File: src/rtl/wb_register_file_pkg.sv
`default_nettype none
// ============================================================================
//  Module   : wb_register_file_pkg
//  Brief    : Shared MIPS write-back definitions: default widths, the
//             hard-wired zero register and the MEM/WB WB-bundle bit positions.
//  Revision : 1.0  initial release
// ============================================================================
package wb_register_file_pkg;

    localparam int DATA_W_DEF = 32;
    localparam int ADDR_W_DEF = 5;
    localparam int CNT_W_DEF  = 32;

    // $0 is hard-wired to zero in the MIPS register file
    localparam logic [4:0] REG_ZERO = 5'd0;

    // Bit positions inside the MEM/WB WB control bundle
    localparam int WB_MEMTOREG = 0;
    localparam int WB_REGWRITE = 1;
    localparam int WB_BUNDLE_W = 2;

endpackage : wb_register_file_pkg
`default_nettype wire

File: src/rtl/wb_register_file_if.sv
`default_nettype none
// ============================================================================
//  Module   : wb_register_file_if
//  Brief    : MEM/WB -> register-file bus: write-back inputs, ID-stage and
//             debug read addresses, read data, forwarded write data and the
//             retired-write counter. The pipeline side is the master.
//  Revision : 1.0  initial release
// ============================================================================
interface wb_register_file_if #(
    parameter int DATA_W = 32,
    parameter int ADDR_W = 5,
    parameter int CNT_W  = 32
);
    logic              MemtoReg;
    logic              RegWrite;
    logic [DATA_W-1:0] ReadData;
    logic [DATA_W-1:0] ALUresult;
    logic [ADDR_W-1:0] DirWriteReg;
    logic [ADDR_W-1:0] DirRead1;
    logic [ADDR_W-1:0] DirRead2;
    logic [ADDR_W-1:0] DirDebug;
    logic [DATA_W-1:0] O_Read1;
    logic [DATA_W-1:0] O_Read2;
    logic [DATA_W-1:0] O_Debug;
    logic [DATA_W-1:0] O_WriteData;
    logic [CNT_W-1:0]  O_WriteCount;

    modport master (
        output MemtoReg, RegWrite, ReadData, ALUresult,
               DirWriteReg, DirRead1, DirRead2, DirDebug,
        input  O_Read1, O_Read2, O_Debug, O_WriteData, O_WriteCount
    );

    modport slave (
        input  MemtoReg, RegWrite, ReadData, ALUresult,
               DirWriteReg, DirRead1, DirRead2, DirDebug,
        output O_Read1, O_Read2, O_Debug, O_WriteData, O_WriteCount
    );

endinterface : wb_register_file_if
`default_nettype wire

File: src/rtl/wb_register_file_wb_mux.sv
`default_nettype none
// ============================================================================
//  Module   : wb_mux
//  Brief    : Write-back select: load data when MemtoReg is set, otherwise the
//             ALU result. Purely combinational.
//  Revision : 1.0  initial release
// ============================================================================
module wb_mux #(
    parameter int DATA_W = 32
) (
    input  wire logic              mem_to_reg,
    input  wire logic [DATA_W-1:0] read_data,
    input  wire logic [DATA_W-1:0] alu_result,
    output logic      [DATA_W-1:0] write_data
);

    // 2:1 select of the value to be committed
    always_comb begin
        write_data = alu_result;
        if (mem_to_reg) begin
            write_data = read_data;
        end
    end

endmodule : wb_mux
`default_nettype wire

File: src/rtl/wb_register_file.sv
`default_nettype none
// ============================================================================
//  Module   : wb_register_file
//  Brief    : MIPS write-back stage and 2**ADDR_W x DATA_W register file with
//             two asynchronous ID-stage read ports, a debug read port and a
//             retired-write counter.
//  Config   : WB_BYPASS_EN - when defined, rs/rt reads of the register being
//             written this cycle return the write-back value combinationally.
//  Revision : 1.0  initial release
// ============================================================================
module wb_register_file
    import wb_register_file_pkg::*;
#(
    parameter int DATA_W = DATA_W_DEF,
    parameter int ADDR_W = ADDR_W_DEF,
    parameter int CNT_W  = CNT_W_DEF
) (
    input  wire logic        clk,
    input  wire logic        rst,
    wb_register_file_if.slave bus
);

    localparam int                 NUM_REGS = 2 ** ADDR_W;
    localparam logic [ADDR_W-1:0]  ZERO_ADDR = ADDR_W'(REG_ZERO);

    logic [DATA_W-1:0]      r_regs [NUM_REGS];
    logic [CNT_W-1:0]       r_write_count;
    logic [WB_BUNDLE_W-1:0] w_wb;
    logic [DATA_W-1:0]      w_write_data;
    logic                   w_commit;
    logic [DATA_W-1:0]      w_read1;
    logic [DATA_W-1:0]      w_read2;

    // Rebuild the MEM/WB WB bundle so control bits are taken by position
    always_comb begin
        w_wb               = '0;
        w_wb[WB_MEMTOREG]  = bus.MemtoReg;
        w_wb[WB_REGWRITE]  = bus.RegWrite;
    end

    wb_mux #(
        .DATA_W (DATA_W)
    ) u_wb_mux (
        .mem_to_reg (w_wb[WB_MEMTOREG]),
        .read_data  (bus.ReadData),
        .alu_result (bus.ALUresult),
        .write_data (w_write_data)
    );

    // A write retires only when enabled and not aimed at $0
    assign w_commit = w_wb[WB_REGWRITE] && (bus.DirWriteReg != ZERO_ADDR);

    // Register array: cleared by reset, one write per edge; $0 is never written
    always_ff @(posedge clk or posedge rst) begin
        if (rst) begin
            for (int i = 0; i < NUM_REGS; i++) begin
                r_regs[i] <= '0;
            end
        end else if (w_commit) begin
            r_regs[bus.DirWriteReg] <= w_write_data;
        end
    end

    // Retired-write counter, wraps naturally at 2**CNT_W
    always_ff @(posedge clk or posedge rst) begin
        if (rst) begin
            r_write_count <= '0;
        end else if (w_commit) begin
            r_write_count <= r_write_count + CNT_W'(1);
        end
    end

    // rs/rt read ports; the optional bypass is suppressed during reset so
    // every read port shows zero while rst is asserted
    always_comb begin
        w_read1 = r_regs[bus.DirRead1];
        w_read2 = r_regs[bus.DirRead2];
`ifdef WB_BYPASS_EN
        if (!rst && w_commit && (bus.DirRead1 == bus.DirWriteReg)) begin
            w_read1 = w_write_data;
        end
        if (!rst && w_commit && (bus.DirRead2 == bus.DirWriteReg)) begin
            w_read2 = w_write_data;
        end
`endif
    end

    assign bus.O_Read1      = w_read1;
    assign bus.O_Read2      = w_read2;
    assign bus.O_Debug      = r_regs[bus.DirDebug];
    assign bus.O_WriteData  = w_write_data;
    assign bus.O_WriteCount = r_write_count;

endmodule : wb_register_file
`default_nettype wire

File: src/flat_wrapper.sv
// flat-port wrapper written by rule: the top's interface ports become plain ports
module wb_register_file_flat import wb_register_file_pkg::*;
#(
    parameter int DATA_W = DATA_W_DEF,
    parameter int ADDR_W = ADDR_W_DEF,
    parameter int CNT_W  = CNT_W_DEF
)
  (clk, rst, bus_MemtoReg, bus_RegWrite, bus_ReadData, bus_ALUresult, bus_DirWriteReg, bus_DirRead1, bus_DirRead2, bus_DirDebug, bus_O_Read1, bus_O_Read2, bus_O_Debug, bus_O_WriteData, bus_O_WriteCount);
  wb_register_file_if #(.DATA_W(DATA_W), .ADDR_W(ADDR_W), .CNT_W(CNT_W)) bus_i ();
  input  wire logic clk;
  input  wire logic rst;
  input wire logic [$bits(bus_i.MemtoReg)-1:0] bus_MemtoReg;
  input wire logic [$bits(bus_i.RegWrite)-1:0] bus_RegWrite;
  input wire logic [$bits(bus_i.ReadData)-1:0] bus_ReadData;
  input wire logic [$bits(bus_i.ALUresult)-1:0] bus_ALUresult;
  input wire logic [$bits(bus_i.DirWriteReg)-1:0] bus_DirWriteReg;
  input wire logic [$bits(bus_i.DirRead1)-1:0] bus_DirRead1;
  input wire logic [$bits(bus_i.DirRead2)-1:0] bus_DirRead2;
  input wire logic [$bits(bus_i.DirDebug)-1:0] bus_DirDebug;
  output wire logic [$bits(bus_i.O_Read1)-1:0] bus_O_Read1;
  output wire logic [$bits(bus_i.O_Read2)-1:0] bus_O_Read2;
  output wire logic [$bits(bus_i.O_Debug)-1:0] bus_O_Debug;
  output wire logic [$bits(bus_i.O_WriteData)-1:0] bus_O_WriteData;
  output wire logic [$bits(bus_i.O_WriteCount)-1:0] bus_O_WriteCount;
  assign bus_i.MemtoReg = bus_MemtoReg;
  assign bus_i.RegWrite = bus_RegWrite;
  assign bus_i.ReadData = bus_ReadData;
  assign bus_i.ALUresult = bus_ALUresult;
  assign bus_i.DirWriteReg = bus_DirWriteReg;
  assign bus_i.DirRead1 = bus_DirRead1;
  assign bus_i.DirRead2 = bus_DirRead2;
  assign bus_i.DirDebug = bus_DirDebug;
  assign bus_O_Read1 = bus_i.O_Read1;
  assign bus_O_Read2 = bus_i.O_Read2;
  assign bus_O_Debug = bus_i.O_Debug;
  assign bus_O_WriteData = bus_i.O_WriteData;
  assign bus_O_WriteCount = bus_i.O_WriteCount;
  wb_register_file #(.DATA_W(DATA_W), .ADDR_W(ADDR_W), .CNT_W(CNT_W)) u_core (.clk(clk), .rst(rst), .bus(bus_i));
endmodule
File: config.mk
export PLATFORM = ihp-sg13g2
export DESIGN_NAME = wb_register_file_flat
export DESIGN_NICKNAME = d
export VERILOG_FILES = /design/src/rtl/wb_register_file_pkg.sv /design/src/rtl/wb_register_file_if.sv /design/src/rtl/wb_register_file_wb_mux.sv /design/src/rtl/wb_register_file.sv /design/src/flat_wrapper.sv
export SDC_FILE = /design/constraint.sdc
export NUM_CORES = 2
export LEC_CHECK = 0
export BUFFER_PORTS_ARGS = -buffer_cell sg13g2_buf_2
export CAP_MARGIN = 30
export CORE_MARGIN = 22
export CORE_UTILIZATION = 50
export CTS_CLUSTER_DIAMETER = 200
export DETAILED_ROUTE_END_ITERATION = 8
export HOLD_SLACK_MARGIN = 0.06
export PLACE_DENSITY_LB_ADDON = 0.12
export RECOVER_POWER = 50
export SYNTH_ARGS = -nofsm -noshare
export SYNTH_HDL_FRONTEND = slang
export SYNTH_SLANG_ARGS = --single-unit
File: constraint.sdc
create_clock -name clk -period 20.6 [get_ports clk]
set_input_delay 1.03 -clock clk [delete_from_list [all_inputs] [get_ports clk]]
set_output_delay 1.03 -clock clk [all_outputs]
set_load 0.03 [all_outputs]
==> metrics.yaml <==
status: "finished, violations left"
violations: "fanout limit"
skew_ps: 4.94
htreeDepth: 5
ys_top_cells_by_area: "dfrbpq_1 (43%), mux4_1 (24%), a21oi_1 (5.8%)"
layout-drive-gt1-share_pct: 6.10
cp.arrival_ps: 4170
port_buffers: 247
fillers: 12176
cts.sinks: 1024
wl_per_cell_um: 51.7
initial_core_util_pct: 50.2
first_pass_iters: 7
startpoint: "bus_DirRead1[0]"
grt_max_degree: 17
required_ps: 19570
track_usage_pct: 14.9
reg2reg_from: "u_core.bus.O_WriteCount[0]"
die_h_um: 526
hold_buffers: 0
grt-busiest-layer: "Metal2"
p_per_area_nw_per_um2: 52.7
core_um2: 231000
die_area_um2: 276000
gp_congestion: 0.507
die_x_um: 526
cts_root_buf: "buf_16"
final_nets: 6488
taps: 0
cap_violations: 0
synth_area_leader_cell: "dfrbpq_1"
yosysSeqAreaShare_pct: 43.2
endpoint_kind: "output port"
cts_buffers: 177
clock.fmax_mhz: 192
worst_slew_pin_slew_ps: 1250
cts_setup_buffers: 0
multi_input_area_um2: 57000
endpoint: "bus_O_Read1[18]"
relSlewSlack_pct: 50.1
path_class: "in -> out"
rrSetupSlack_ps: 19130
setup_viol: 0
p_leak_nw: 7470
fin_crit_sh_pct: 25.3
ys.warnings.count: 1
ys_ff_latch: 1024
final_core_util_pct: 54.1
metal2_usage_pct: 34.6
drc: 0
initialDrtViolationCount: 3951
syn-instance-count: 5694
grt_pass1_vias: 51067
ir_drop_uv: 1390
dpl.hpwl_um: 258000
num_vias: 51964
antenna_found_initial: 2
final_cells: 6398
cts_tree: "done"
rows: 127
hold_viol_final: 0
synth_nets: 5782
place_inst: 6221
boundaryPins: 248
synth_area_um2: 116000
grt_pass1_wl_um: 462000
overflow: 0
power_mw: 6.58
postRouteAntennaNets: 0
grtUsagemetal4_pct: 0.730
syn_avg_cell_area_um2: 20.4
antenna_cells: 0
ctsLongestPathBuffers: 4
final_max_slew_viol_count: 0
wirelength_um: 331000
clkTransAtPathRegs_ps: 20
rsz0062_at_grt: "no"
synthDominantCellAreaShare_pct: 43.2
area_growth_pct: 7.69
tns_ps: 0
rr_endpoint: "u_core.bus.O_WriteCount[29]"
drt-vias-per-instance: 8.12
drv_fanout: 1
final_cell_mix: "buf_1 (1034), dfrbpq_1 (1024), a21oi_1 (738)"
yosysUniqueCellTypes: 36
post_cts_resized: 0
layout_commonest_cell: "buf_1"
start_kind: "input pin"
clock_latency_ps: 420
grt_util_metal3_pct: 25.2
post-route-min-period_ps: 5210
cp_max_fo: 8
min_path_type: "reg -> reg"
regArea_um2: 50200
rr_worst_depth: 5
critical path, cell delays in order:
cell,delay (ps)
buf_2,190
buf_1,330
buf_1,390
buf_1,250
buf_1,270
buf_1,370
buf_1,340
mux4_1,230
nand2b_1,70
o21ai_1,60
a221oi_1,380
buf_2,240
how the worst min path moves through the flow:
stage                                  end  cells past startpoint  slack [ps]                   startpoint
2_1_floorplan           u_core.r_regs[448]                      2         280           u_core.r_regs[448]
3_3_place_gp   u_core.bus.O_WriteCount[31]                      1         270  u_core.bus.O_WriteCount[31]
3_5_place_dp   u_core.bus.O_WriteCount[31]                      1         270  u_core.bus.O_WriteCount[31]
4_1_cts        u_core.bus.O_WriteCount[31]                      1         280  u_core.bus.O_WriteCount[31]
5_1_grt        u_core.bus.O_WriteCount[31]                      1         300  u_core.bus.O_WriteCount[31]
6_report       u_core.bus.O_WriteCount[31]                      1         280  u_core.bus.O_WriteCount[31]
state kept, by name, summed over array words and instances (netlist names):
| register | count |
|---|---|
| u_core.r_regs | 992 |
| u_core.bus.O_WriteCount | 32 |
kinds of logic after synthesis:
group / share of synthesized area [%]
and+or+nand+nor: 9.86
AOI/OAI and AO/OA: 11.9
DFF: 43.2
muxes: 27.1
buffers and inverters: 7.57
xor gates and xnor gates: 0.400
Yosys cell counts:
| cell | count |
|---|---|
| nor3_2 | 1 |
| and2_1 | 45 |
| mux4_1 | 718 |
| inv_1 | 57 |
| and4_2 | 1 |
| nor3_1 | 22 |
| nor2b_2 | 1 |
| a21oi_1 | 738 |
| a22oi_1 | 85 |
| xnor2_1 | 24 |
| nand4_1 | 11 |
| nand2b_1 | 49 |
| nor4_1 | 7 |
| and4_1 | 4 |
| or4_2 | 1 |
| buf_8 | 67 |
| a221oi_1 | 105 |
| and3_1 | 7 |
| inv_2 | 1 |
| buf_4 | 222 |
| nor2b_1 | 86 |
| xor2_1 | 8 |
| nand3_1 | 13 |
| buf_2 | 249 |
| buf_16 | 3 |
| or2_1 | 17 |
| nand2_2 | 1 |
| dfrbpq_1 | 1024 |
| buf_1 | 175 |
| nor4_2 | 3 |
| nand3b_1 | 1 |
| a21o_1 | 6 |
| mux2_1 | 222 |
| o21ai_1 | 502 |
| nand2_1 | 492 |
| nor2_1 | 726 |
where the power goes:
part	switching, mW	total (mW)	internal [mW]
Clock	0.652	1.91	1.25
Combinational	0.548	1.13	0.578
Sequential	0.308	3.55	3.24
per-stage QoR:
step	hold WS [ps]	cell area [µm²]	setup slack, ps
final	276	125000	15400
after global routing	295	125000	15250
after CTS	281	125000	15430
after detailed placement	274	117000	15450
after global placement	270	117000	15500
after floorplan	281	116000	2220
layout make-up:
type / count / area share (%)
Timing Repair Buffer: 1243 / 7.52
Inverter: 58 / 0.254
Clock buffer: 177 / 6.43
Multi-Input combinational cell: 3896 / 45.6
Sequential cell: 1024 / 40.2
routing by layer:
layer / up-vias / share of wire (%) / wire [µm]
Metal3: 1946 / 47 / 155000
Metal4: 34 / 5.4 / 17900
Metal1: 23905 / - / -
Metal5: - / 0.15 / 484
Metal2: 26079 / 48 / 157000
(Power assumes the default switching activity.)
